## src/rtl/rx_frame_fifo_if.sv

```systemverilog
// Capture, read and status signals between the frame receiver, rx_frame_fifo and its consumer.
// The slave modport is the FIFO side; the master modport is the receiver/consumer side.
interface rx_frame_fifo_if #(
    parameter int AW = 3
) ();
    logic          in_rdy;
    logic [7:0]    in_data;
    logic          in_per;
    logic          rd_en;
    logic          clr_stat;
    logic [7:0]    rd_data;
    logic          rd_per;
    logic          empty;
    logic          full;
    logic [AW:0]   count;
    logic          ovf;
    logic [7:0]    ovf_cnt;
    logic [7:0]    per_cnt;

    modport master (
        output in_rdy, in_data, in_per, rd_en, clr_stat,
        input  rd_data, rd_per, empty, full, count, ovf, ovf_cnt, per_cnt
    );

    modport slave (
        input  in_rdy, in_data, in_per, rd_en, clr_stat,
        output rd_data, rd_per, empty, full, count, ovf, ovf_cnt, per_cnt
    );
endinterface

```

## src/rtl/rx_frame_fifo.sv

```systemverilog
// Receive-side FWFT byte FIFO with frame-edge capture and saturating overflow/parity counters.
// Define RX_FIFO_PARITY_DROP_EN to discard parity-errored frames instead of storing them.
module rx_frame_fifo #(
    parameter int DEPTH = 8,
    parameter int AW    = 3
) (
    input  logic           clk,
    input  logic           rst_n,
    rx_frame_fifo_if.slave bus
);
    localparam logic [AW:0] FULL_COUNT = (AW+1)'(DEPTH);

`ifdef RX_FIFO_PARITY_DROP_EN
    localparam int EW = 8;
`else
    localparam int EW = 9;
`endif

    logic [EW-1:0] mem_q [DEPTH];
    logic [EW-1:0] mem_d [DEPTH];
    logic [AW-1:0] wr_ptr_q, wr_ptr_d;
    logic [AW-1:0] rd_ptr_q, rd_ptr_d;
    logic [AW:0]   count_q, count_d;
    logic          rdy_q, rdy_d;
    logic          ovf_q, ovf_d;
    logic [7:0]    ovf_cnt_q, ovf_cnt_d;
    logic [7:0]    per_cnt_q, per_cnt_d;

    logic          fe, pop, push, drop, per_ev, storable;
    logic          is_empty, is_full;
    logic [EW-1:0] entry_in;
    logic [EW-1:0] head;

    assign is_empty = (count_q == '0);
    assign is_full  = (count_q == FULL_COUNT);
    assign fe       = bus.in_rdy & ~rdy_q;
    assign pop      = bus.rd_en & ~is_empty;
    assign per_ev   = fe & bus.in_per;

`ifdef RX_FIFO_PARITY_DROP_EN
    assign storable = fe & ~bus.in_per;
    assign entry_in = bus.in_data;
`else
    assign storable = fe;
    assign entry_in = {bus.in_per, bus.in_data};
`endif

    // A full FIFO still accepts a frame when the consumer pops in the same cycle.
    assign push = storable & (~is_full | pop);
    assign drop = storable & is_full & ~pop;

    always_comb begin
        mem_d = mem_q;
        if (push) begin
            mem_d[wr_ptr_q] = entry_in;
        end
    end

    always_comb begin
        rdy_d    = bus.in_rdy;
        wr_ptr_d = push ? wr_ptr_q + AW'(1) : wr_ptr_q;
        rd_ptr_d = pop ? rd_ptr_q + AW'(1) : rd_ptr_q;
        count_d  = count_q;
        if (push && !pop) begin
            count_d = count_q + (AW+1)'(1);
        end else if (pop && !push) begin
            count_d = count_q - (AW+1)'(1);
        end

        // A clear coinciding with a new event restarts the statistics from that event.
        if (bus.clr_stat) begin
            ovf_d     = drop;
            ovf_cnt_d = drop ? 8'd1 : 8'd0;
            per_cnt_d = per_ev ? 8'd1 : 8'd0;
        end else begin
            ovf_d     = ovf_q | drop;
            ovf_cnt_d = (drop && ovf_cnt_q != 8'hFF) ? ovf_cnt_q + 8'd1 : ovf_cnt_q;
            per_cnt_d = (per_ev && per_cnt_q != 8'hFF) ? per_cnt_q + 8'd1 : per_cnt_q;
        end
    end

    always_ff @(posedge clk) begin
        mem_q <= mem_d;
    end

    always_ff @(posedge clk or negedge rst_n) begin
        if (!rst_n) begin
            wr_ptr_q  <= '0;
            rd_ptr_q  <= '0;
            count_q   <= '0;
            rdy_q     <= 1'b0;
            ovf_q     <= 1'b0;
            ovf_cnt_q <= 8'd0;
            per_cnt_q <= 8'd0;
        end else begin
            wr_ptr_q  <= wr_ptr_d;
            rd_ptr_q  <= rd_ptr_d;
            count_q   <= count_d;
            rdy_q     <= rdy_d;
            ovf_q     <= ovf_d;
            ovf_cnt_q <= ovf_cnt_d;
            per_cnt_q <= per_cnt_d;
        end
    end

    assign head        = mem_q[rd_ptr_q];
    assign bus.rd_data = is_empty ? 8'h00 : head[7:0];

`ifdef RX_FIFO_PARITY_DROP_EN
    assign bus.rd_per  = 1'b0;
`else
    assign bus.rd_per  = ~is_empty & head[8];
`endif

    assign bus.empty   = is_empty;
    assign bus.full    = is_full;
    assign bus.count   = count_q;
    assign bus.ovf     = ovf_q;
    assign bus.ovf_cnt = ovf_cnt_q;
    assign bus.per_cnt = per_cnt_q;
endmodule
```

## src/flat_wrapper.sv

```systemverilog
// flat-port wrapper written by rule: the top's interface ports become plain ports
module rx_frame_fifo_flat 
#(
    parameter int DEPTH = 8,
    parameter int AW    = 3
)
  (clk, rst_n, bus_in_rdy, bus_in_data, bus_in_per, bus_rd_en, bus_clr_stat, bus_rd_data, bus_rd_per, bus_empty, bus_full, bus_count, bus_ovf, bus_ovf_cnt, bus_per_cnt);
  rx_frame_fifo_if #(.AW(AW)) bus_i ();
  input  logic clk;
  input  logic rst_n;
  input wire logic [$bits(bus_i.in_rdy)-1:0] bus_in_rdy;
  input wire logic [$bits(bus_i.in_data)-1:0] bus_in_data;
  input wire logic [$bits(bus_i.in_per)-1:0] bus_in_per;
  input wire logic [$bits(bus_i.rd_en)-1:0] bus_rd_en;
  input wire logic [$bits(bus_i.clr_stat)-1:0] bus_clr_stat;
  output wire logic [$bits(bus_i.rd_data)-1:0] bus_rd_data;
  output wire logic [$bits(bus_i.rd_per)-1:0] bus_rd_per;
  output wire logic [$bits(bus_i.empty)-1:0] bus_empty;
  output wire logic [$bits(bus_i.full)-1:0] bus_full;
  output wire logic [$bits(bus_i.count)-1:0] bus_count;
  output wire logic [$bits(bus_i.ovf)-1:0] bus_ovf;
  output wire logic [$bits(bus_i.ovf_cnt)-1:0] bus_ovf_cnt;
  output wire logic [$bits(bus_i.per_cnt)-1:0] bus_per_cnt;
  assign bus_i.in_rdy = bus_in_rdy;
  assign bus_i.in_data = bus_in_data;
  assign bus_i.in_per = bus_in_per;
  assign bus_i.rd_en = bus_rd_en;
  assign bus_i.clr_stat = bus_clr_stat;
  assign bus_rd_data = bus_i.rd_data;
  assign bus_rd_per = bus_i.rd_per;
  assign bus_empty = bus_i.empty;
  assign bus_full = bus_i.full;
  assign bus_count = bus_i.count;
  assign bus_ovf = bus_i.ovf;
  assign bus_ovf_cnt = bus_i.ovf_cnt;
  assign bus_per_cnt = bus_i.per_cnt;
  rx_frame_fifo #(.DEPTH(DEPTH), .AW(AW)) u_core (.clk(clk), .rst_n(rst_n), .bus(bus_i));
endmodule
```

## config.mk

```make
export PLATFORM = ihp-sg13g2
export DESIGN_NAME = rx_frame_fifo_flat
export DESIGN_NICKNAME = d
export VERILOG_FILES = /design/src/rtl/rx_frame_fifo_if.sv /design/src/rtl/rx_frame_fifo.sv /design/src/flat_wrapper.sv
export SDC_FILE = /design/constraint.sdc
export NUM_CORES = 1
export LEC_CHECK = 0
export BUFFER_PORTS_ARGS = -buffer_cell sg13g2_buf_2
export CAP_MARGIN = 40
export CORE_AREA = 35 35 189 146
export CTS_CLUSTER_SIZE = 6
export DETAILED_ROUTE_END_ITERATION = 7
export DIE_AREA = 0 0 224 181
export PLACE_DENSITY = 0.76
export SLEW_MARGIN = 20
export SYNTH_ARGS = -nofsm -noshare
export SYNTH_HDL_FRONTEND = slang
export SYNTH_SLANG_ARGS = --single-unit
```

## constraint.sdc

```tcl
create_clock -name clk -period 2.4 [get_ports clk]
set_input_delay 0.24 -clock clk [delete_from_list [all_inputs] [get_ports clk]]
set_output_delay 0.24 -clock clk [all_outputs]
set_load 0.005 [all_outputs]
```

==> results.sh, run 1 <==
export IMPL_drt_total_wl_mm=15.8
export IMPL_outcome="finished with violations"
export IMPL_tapCellCount=0
export IMPL_clockBufferDepth=2
export IMPL_timing_slew_headroom_pct=81.1
export IMPL_area_growth_pct=18.0
export IMPL_root_buffer="buf_8"
export IMPL_ctsHoldBuffers=0
export IMPL_max_stage_delay_ps=430
export IMPL_ys_warnings_count=1
export IMPL_startpoint="u_core.bus.count[3]"
export IMPL_first_pass_iters=4
export IMPL_cts_setup_buffers=0
export IMPL_yosysSeqAreaShare_pct=54.9
export IMPL_grt_pass1_vias=3538
export IMPL_cp_required_ps=2160
export IMPL_clk_latency_ps=300
export IMPL_power_density_nw_per_um2=614
export IMPL_portBuffers=45
export IMPL_switchingPower_mw=1.37
export IMPL_finalInstanceArea_um2=10500
export IMPL_tns_ps=0
export IMPL_antenna_found_initial=0
export IMPL_fp_coreArea_um2=16300
export IMPL_critPathLaunchType="register"
export IMPL_grt_pass1_wl_mm=24.7
export IMPL_drc_errors=0
export IMPL_power_internal_mw=5.10
export IMPL_ys_top_cells_by_area="dfrbpq_1, mux2_1, mux4_1"
export IMPL_cp_cell_sequence="buf_1, nor4_1, buf_1, a21oi_1, buf_2"
export IMPL_hold_viol_final=0
export IMPL_clkSinkCount=100
export IMPL_sw_frac_of_total_pct=21.2
export IMPL_setup_ws_ps=646
export IMPL_die_h_um=181
export IMPL_final_min_clock_period_ps=1750
export IMPL_wl_metal2_mm=8.51
export IMPL_pin_count=46
export IMPL_via_count=3276
export IMPL_fmax_mhz=570
export IMPL_maxCapViolations=0
export IMPL_ys_ff_latch=100
export IMPL_synth_distinct_cells=33
export IMPL_peakVddDrop_v=0.00917
export IMPL_numCtsBuffers=17
export IMPL_crit_family="buffers and inverters"
export IMPL_grt_usage_pct=5.25
export IMPL_min_from="bus_in_rdy"
export IMPL_avgSynthCellArea_um2=22.5
export IMPL_drv_slew=0
export IMPL_fin_crit_sh_pct=73.1
export IMPL_finalSetupViolCount=0
export IMPL_start_util_pct=54.9
export IMPL_netlist_area_um2=8930
export IMPL_grt_start_max_net_pins=17
export IMPL_cts_tree="built"
export IMPL_drive_gt1_share_pct=12.5
export IMPL_place_congestion=0.492
export IMPL_netlist_area_leader_share_pct=54.9
export IMPL_share_comb_of_total_power_pct=23.4
export IMPL_arrival_ps=1510
export IMPL_ff_latch_area_um2=4900
export IMPL_fin_skew_ps=6.10
export IMPL_fillers=764
export IMPL_via_per_inst=6.09
export IMPL_drv_fanout=1
export IMPL_violations="fanout limit"
export IMPL_synth_ff_type="dfrbpq_1"
export IMPL_worst_setup_path_type="register to output port"
export IMPL_hp_class="primary input to register"
export IMPL_ant_nets=0
export IMPL_cts_resized=0
export IMPL_die_w_um=224
export IMPL_place_ws_ps=833
export IMPL_critPathMostFrequentCell="buf_1"
export IMPL_wl_per_cell_um=29.4
export IMPL_clkPwrFrac_pct=23.4
export IMPL_overflow=0
export IMPL_cts_max_level=4
export IMPL_critical_path_buf_inv_count=3
export IMPL_critPathMaxFanout=8
export IMPL_wl_metal3_mm=7.07
export IMPL_fin_nets=542
export IMPL_hpwl_mm=12.1
export IMPL_worstReg2RegStart="u_core.bus.count[3]"
export IMPL_rrSetupSlack_ps=820
export IMPL_critPathCaptureType="output port"
export IMPL_critical_path_slowest_cell="nor4_1"
export IMPL_wl_metal4_um=224
export IMPL_netlist_top_cell_by_area="dfrbpq_1"
export IMPL_rows=28
export IMPL_place_area_um2=9710
export IMPL_clkTransAtPathRegs_ps=30
export IMPL_dp_cells=509
export IMPL_antenna_cells=0
export IMPL_synth_cells=396
export IMPL_worstMarginPinSlew_ps=474
export IMPL_layoutNonFillerInstCount=538
export IMPL_drt_iter0_markers=231
export IMPL_fp_dieArea_um2=40500
export IMPL_power_mw=6.47
export IMPL_rsz0062_at_grt="no"
export IMPL_power_leakage_nw=430
export IMPL_multi_input_area_um2=3570
export IMPL_seq_power_share_pct=53.2
==> state kept, by name, indices dropped and copies added (netlist names) <==
name / flops
u_core.rd_ptr_q: 3
u_core.bus.per_cnt: 8
u_core.rdy_q: 1
u_core.mem_q: 72
u_core.wr_ptr_q: 3
u_core.bus.ovf: 1
u_core.bus.count: 4
u_core.bus.ovf_cnt: 8
==> cell families (layout without fill, tap and decap cells) <==
| family | count (synthesis) | in the layout | share of synthesized area, % |
|---|---|---|---|
| other | 1 | 72 | 0.0813 |
| buffers and inverters | 50 | 121 | 5.08 |
| multiplexers | 95 | 95 | 23.3 |
| flip-flops | 100 | 100 | 54.9 |
| AND/OR/NAND/NOR | 108 | 108 | 11.5 |
| XOR/XNOR | 8 | 8 | 1.30 |
| AO/OA/AOI/OAI | 34 | 34 | 3.82 |
==> per-stage QoR <==
step	utilization, %	hold WS, ps
finish	64.8	50.3
global placement	59.7	286
detailed placement	59.7	304
global route	64.8	18.3
CTS	64.8	31.9
floorplan	-	272
==> cell usage after synthesis (4+ instances only) <==
library cell  number
a21oi_1           19
a221oi_1           4
buf_1             20
buf_2              5
buf_4             10
dfrbpq_1         100
inv_1             13
mux2_1            77
mux4_1            18
nand2_1           18
nand2b_1          12
nand3_1            9
nand4_1            7
nor2_1            16
nor2b_1           10
nor3_1             8
nor3_2             4
nor4_1             9
o21ai_1            7
xnor2_1            5
==> routing by layer <==
| layer | up-vias | share of wire (%) | GRT usage, % |
|---|---|---|---|
| Metal2 | 1511 | 54 | 12.6 |
| Metal3 | 47 | 45 | 8.76 |
| Metal5 | - | 0 | 0 |
| Metal1 | 1718 | - | - |
| Metal4 | 0 | 1.4 | 0.0522 |
==> area by class of cell <==
class,instances,share of cell area [%]
clock buffer,17,7.12
clock inverter,12,0.620
inverter,13,0.672
multi-input combinational,245,33.9
sequential,100,46.5
tie,72,4.96
timing repair buffer,79,6.22
==> power by group through the flow <==
stage,Sequential (mW),Combinational [mW],Clock (mW)
floorplan,3.32,1.20,0
global placement,3.44,1.49,0
detailed placement,3.46,1.52,0
CTS,3.44,1.54,1.53
global route,3.49,1.66,1.58
finish,3.44,1.52,1.51
==> cell usage in the layout (no fill, tap or decap), drive strengths merged, types with 2 or more instances in the layout <==
master / count
tiehi: 72
mux2: 77
dfrbpq: 100
xnor2: 5
nand3b: 2
nor3: 12
nand4: 7
a21oi: 19
a21o: 2
nand2: 18
o21ai: 7
nand2b: 12
nor2b: 10
or2: 3
or4: 2
nand3: 9
nor2: 16
nor4: 10
mux4: 18
and2: 3
buf: 96
xor2: 3
a22oi: 2
a221oi: 4
and4: 2
inv: 25
==> path summary, 6_finish.rpt <==
| check | to | cells past startpoint |
|---|---|---|
| setup / recovery | bus_rd_data[1] | 5 |
| hold / removal | u_core.rdy_q | 1 |
| setup reg to reg | u_core.mem_q[50] | 6 |
| hold reg to reg | u_core.bus.ovf_cnt[3] | 2 |
| max in group asynchronous | u_core.bus.per_cnt[5] | 3 |
| min in group asynchronous | u_core.bus.count[1] | 1 |
Note: power is estimated with default switching activity, not from simulation.
==> run 2, diff against run 1 <==
Clock period 2.4 ns to 1.8 ns, I/O delays scaled along.
==> results.sh, run 2 (synthesis results as in run 1) <==
export IMPL_outcome="finished with violations"
export IMPL_violations="fanout limit"
export IMPL_sw_frac_of_total_pct=21.1
export IMPL_peakVddDrop_v=0.00966
export IMPL_layout_commonest_cell="dfrbpq_1"
export IMPL_clkSinkCount=100
export IMPL_grt_start_max_net_pins=17
export IMPL_start_util_pct=54.9
export IMPL_cts_tree="built"
export IMPL_power_density_nw_per_um2=817
export IMPL_critPathMaxFanout=8
export IMPL_clkPwrFrac_pct=23.3
export IMPL_finalInstanceArea_um2=10600
export IMPL_pin_count=46
export IMPL_drt_total_wl_mm=15.8
export IMPL_arrival_ps=1480
export IMPL_cp_cell_sequence="buf_1, mux4_1, nand2_1, a21oi_1, buf_2"
export IMPL_place_congestion=0.491
export IMPL_drv_slew=0
export IMPL_seq_power_share_pct=53.1
export IMPL_root_buffer="buf_8"
export IMPL_worstMarginPinSlew_ps=477
export IMPL_setup_ws_ps=136
export IMPL_critPathLaunchType="register"
export IMPL_via_per_inst=6.06
export IMPL_clockBufferDepth=2
export IMPL_grt_pass1_vias=3551
export IMPL_share_comb_of_total_power_pct=23.6
export IMPL_drv_fanout=1
export IMPL_rrSetupSlack_ps=290
export IMPL_tns_ps=0
export IMPL_fin_nets=545
export IMPL_finalSetupViolCount=0
export IMPL_clk_latency_ps=300
export IMPL_crit_family="buffers and inverters"
export IMPL_largest_register="u_core.mem_q"
export IMPL_antenna_cells=0
export IMPL_min_from="bus_clr_stat"
export IMPL_place_area_um2=9730
export IMPL_cts_resized=0
export IMPL_worst_setup_path_type="register to output port"
export IMPL_fmax_mhz=601
export IMPL_overflow=0
export IMPL_place_ws_ps=276
export IMPL_die_w_um=224
export IMPL_max_stage_delay_ps=380
export IMPL_rows=28
export IMPL_reg2reg_depth=6
export IMPL_whs_ps=55.8
export IMPL_fp_coreArea_um2=16300
export IMPL_rsz0062_at_grt="no"
export IMPL_critPathCaptureType="output port"
export IMPL_whs_path_depth=2
export IMPL_worstReg2RegStart="u_core.bus.count[2]"
export IMPL_whs_endpoint="u_core.bus.per_cnt[2]"
export IMPL_drc_errors=0
export IMPL_fin_crit_sh_pct=92.4
export IMPL_ant_nets=0
export IMPL_grt_usage_pct=5.22
export IMPL_grt_pass1_wl_mm=24.4
export IMPL_hp_class="primary input to register"
export IMPL_die_h_um=181
export IMPL_tapCellCount=0
export IMPL_hpwl_mm=12.0
export IMPL_hold_viol_final=0
export IMPL_wl_per_cell_um=29.3
export IMPL_drt_iter0_markers=179
export IMPL_final_core_util_pct=65.0
export IMPL_timing_slew_headroom_pct=81.0
export IMPL_maxCapViolations=0
export IMPL_antenna_found_initial=0
export IMPL_rr_endpoint="u_core.mem_q[27]"
export IMPL_numCtsBuffers=17
export IMPL_cts_max_level=4
export IMPL_final_min_clock_period_ps=1660
export IMPL_final_cell_mix="dfrbpq_1, mux2_1, tiehi, buf_2, buf_1"
export IMPL_power_internal_mw=6.80
export IMPL_via_count=3278
export IMPL_critical_path_slowest_cell="buf_1"
export IMPL_first_pass_iters=4
export IMPL_switchingPower_mw=1.82
export IMPL_clkTransAtPathRegs_ps=30
export IMPL_drive_gt1_share_pct=12.8
export IMPL_power_leakage_nw=431
export IMPL_critical_path_buf_inv_count=2
export IMPL_fin_skew_ps=6.29
export IMPL_largest_reg_flops=72
export IMPL_fp_dieArea_um2=40500
export IMPL_area_growth_pct=18.3
export IMPL_portBuffers=45
export IMPL_cp_required_ps=1620
[run 2: changes by cell type in the layout (fill, tap and decap cells not counted), sizes merged]
cell,change
buf,+2
dlygate4sd3,+1
[run 2: power groups by stage]
stage | Clock (mW) | Combinational (mW) | Sequential, mW
floorplan | 0 | 1.60 | 4.42
global placement | 0 | 2.00 | 4.58
detailed placement | 0 | 2.03 | 4.61
CTS | 2.04 | 2.06 | 4.59
global route | 2.12 | 2.22 | 4.65
finish | 2.01 | 2.03 | 4.58
[run 2: worst register-to-register path: stages, from the launching register on]
cell and delay [ps]:
dfrbpq_1 230, buf_1 160, nor2b_1 80, nand4_1 110
nand4_1 430, buf_2 230, mux2_1 150
[run 2: area by class of cell]
cell class              count  area [µm²]
fillers                   740        5700
flip-flops and latches    100        4900
multi-input cells         245        3570
clock buffers              17         749
repair buffers             82         689
tie cells                  72         523
inverters                  13        70.8
clock inverters            12        65.3
[run 2: worst max-delay path by stage]
stage / from / to / slack [ps] / depth (start not counted)
floorplan: u_core.bus.count[0] / u_core.bus.ovf_cnt[5] / 640 / 7
global placement: bus_in_rdy / u_core.mem_q[32] / 310 / 5
detailed placement: bus_in_rdy / u_core.mem_q[27] / 280 / 5
CTS: u_core.rd_ptr_q[0] / bus_rd_data[7] / 110 / 5
global route: u_core.bus.count[2] / bus_rd_data[7] / 30 / 5
finish: u_core.rd_ptr_q[0] / bus_rd_data[7] / 140 / 5
[run 2: through the flow]
stage                     power [mW]  cells
after floorplan                 6.03    467
after global placement          6.58    511
after detailed placement        6.65    511
after CTS                       8.69    541
after global routing            8.99    541
final                           8.63    541
[run 2: routing by layer]
metal	track usage, %	up-vias	wire (µm)	part of all wire, %
Metal1	-	1719	-	-
Metal4	0.115	0	401	2.5
Metal3	8.57	75	7050	45
Metal5	0	-	0	0
Metal2	12.6	1484	8380	53
[run 2: repair_timing]
item	in CTS	in global routing
hold buffers	1	0
endpoints found under the hold margin	1	0
setup buffers	0	0
==> run 3, diff against run 2 <==
Settings changed: CELL_PAD_IN_SITES_DETAIL_PLACEMENT set to 1, CELL_PAD_IN_SITES_GLOBAL_PLACEMENT set to 1, CORE_AREA 35 35 189 146 to 35 35 196 151, DIE_AREA 0 0 224 181 to 0 0 231 186, PLACE_DENSITY 0.76 to unset, PLACE_DENSITY_LB_ADDON set to 0.1.
==> results.sh, run 3 (synthesis results as in run 1) <==
export IMPL_ctsHoldBuffers=1
export IMPL_critPathLaunchType="register"
export IMPL_clk_latency_ps=300
export IMPL_via_per_inst=6.01
export IMPL_wl_metal2_mm=9.26
export IMPL_grt_pass1_wl_mm=26.8
export IMPL_area_growth_pct=19.3
export IMPL_drt_iter0_markers=145
export IMPL_grt_pass1_vias=3758
export IMPL_clockBufferDepth=2
export IMPL_via_count=3276
export IMPL_whs_path_depth=2
export IMPL_wl_per_cell_um=31.9
export IMPL_fin_nets=549
export IMPL_timing_slew_headroom_pct=77.5
export IMPL_violations="fanout limit"
export IMPL_fp_dieArea_um2=43000
export IMPL_finalInstanceArea_um2=10600
export IMPL_dp_cells=515
export IMPL_fmax_mhz=635
export IMPL_worst_setup_path_type="register to output port"
export IMPL_die_h_um=186
export IMPL_cts_tree="built"
export IMPL_power_density_nw_per_um2=817
export IMPL_cts_resized=0
export IMPL_tapCellCount=0
export IMPL_largest_register="u_core.mem_q"
export IMPL_power_leakage_nw=456
export IMPL_layoutNonFillerInstCount=545
export IMPL_overflow=0
export IMPL_root_buffer="buf_8"
export IMPL_ant_nets=0
export IMPL_worstMarginPinSlew_ps=565
export IMPL_outcome="finished with violations"
export IMPL_grt_start_max_net_pins=17
export IMPL_cts_setup_buffers=0
export IMPL_reg2reg_depth=5
export IMPL_grt_usage_pct=5.47
export IMPL_cp_required_ps=1620
export IMPL_place_congestion=0.490
export IMPL_layout_commonest_cell="dfrbpq_1"
export IMPL_fillers=1046
export IMPL_wl_metal3_mm=7.95
export IMPL_final_min_clock_period_ps=1570
export IMPL_numCtsBuffers=17
export IMPL_drc_errors=0
export IMPL_rows=29
export IMPL_critPathMaxFanout=8
export IMPL_pin_count=46
export IMPL_finalSetupViolCount=0
export IMPL_antenna_found_initial=0
export IMPL_tns_ps=0
export IMPL_largest_reg_flops=72
export IMPL_first_pass_iters=4
export IMPL_clkSinkCount=100
export IMPL_place_ws_ps=284
export IMPL_critPathCaptureType="output port"
export IMPL_antenna_cells=0
export IMPL_rsz0062_at_grt="no"
export IMPL_clkTransAtPathRegs_ps=30
export IMPL_fp_coreArea_um2=17600
export IMPL_drv_slew=0
export IMPL_hp_class="primary input to register"
export IMPL_power_mw=8.70
export IMPL_drive_gt1_share_pct=13.6
export IMPL_final_cell_mix="dfrbpq_1, mux2_1, tiehi, buf_2, buf_1"
export IMPL_arrival_ps=1390
export IMPL_start_util_pct=50.6
export IMPL_die_w_um=231
export IMPL_hold_viol_final=0
export IMPL_fin_crit_sh_pct=87.5
export IMPL_cts_max_level=4
export IMPL_place_area_um2=9820
export IMPL_hpwl_mm=13.3
export IMPL_top_layer="Metal5"
export IMPL_fin_skew_ps=4.68
export IMPL_setup_ws_ps=225
export IMPL_wl_metal4_um=179
export IMPL_peakVddDrop_v=0.00537
export IMPL_maxCapViolations=0
export IMPL_drt_total_wl_mm=17.4
export IMPL_portBuffers=45
export IMPL_drv_fanout=1
run 3: cell type report:
cell class / instances / area (µm²) / area share [%]
Clock buffer: 17 / 749 / 7.04
Inverter: 13 / 70.8 / 0.665
Tie cell: 72 / 523 / 4.91
Timing Repair Buffer: 86 / 777 / 7.29
Clock inverter: 12 / 65.3 / 0.613
Multi-Input combinational cell: 245 / 3570 / 33.5
Sequential cell: 100 / 4900 / 46.0
run 3: metrics by stage:
stage	util [%]	hold slack (ps)
finish	60.4	42.5
global route	60.4	31.4
CTS	60.4	34.6
detailed placement	55.7	290
global placement	55.7	291
floorplan	-	212
run 3: worst paths after layout:
check                                              to  slack [ps]           startpoint
worst max register to register       u_core.mem_q[51]         290  u_core.bus.count[1]
worst max-delay path                   bus_rd_data[2]         230  u_core.bus.count[3]
min in group asynchronous          u_core.wr_ptr_q[2]         100                rst_n
worst min-delay path            u_core.bus.per_cnt[2]          40         bus_clr_stat
max in group asynchronous       u_core.bus.per_cnt[3]        1220                rst_n
worst min register to register       u_core.mem_q[18]         320     u_core.mem_q[18]
run 3: critical path, stage by stage, from the launching register on:
cell and delay (ps):
dfrbpq_1 180, buf_1 150, nor4_1 160, buf_1 160, buf_1 240, a21oi_1 100, buf_2 110
run 3: layer usage:
metal   track usage [%]  up-vias
Metal1                -     1722
Metal2             13.1     1516
Metal3             9.20       36
Metal4                0        2
Metal5                0        -
run 3: report_power, final:
| group | switching [mW] | internal (mW) | total (mW) |
|---|---|---|---|
| logic | 0.809 | 1.29 | 2.10 |
| registers | 0.386 | 4.20 | 4.59 |
| clock network | 0.666 | 1.35 | 2.02 |
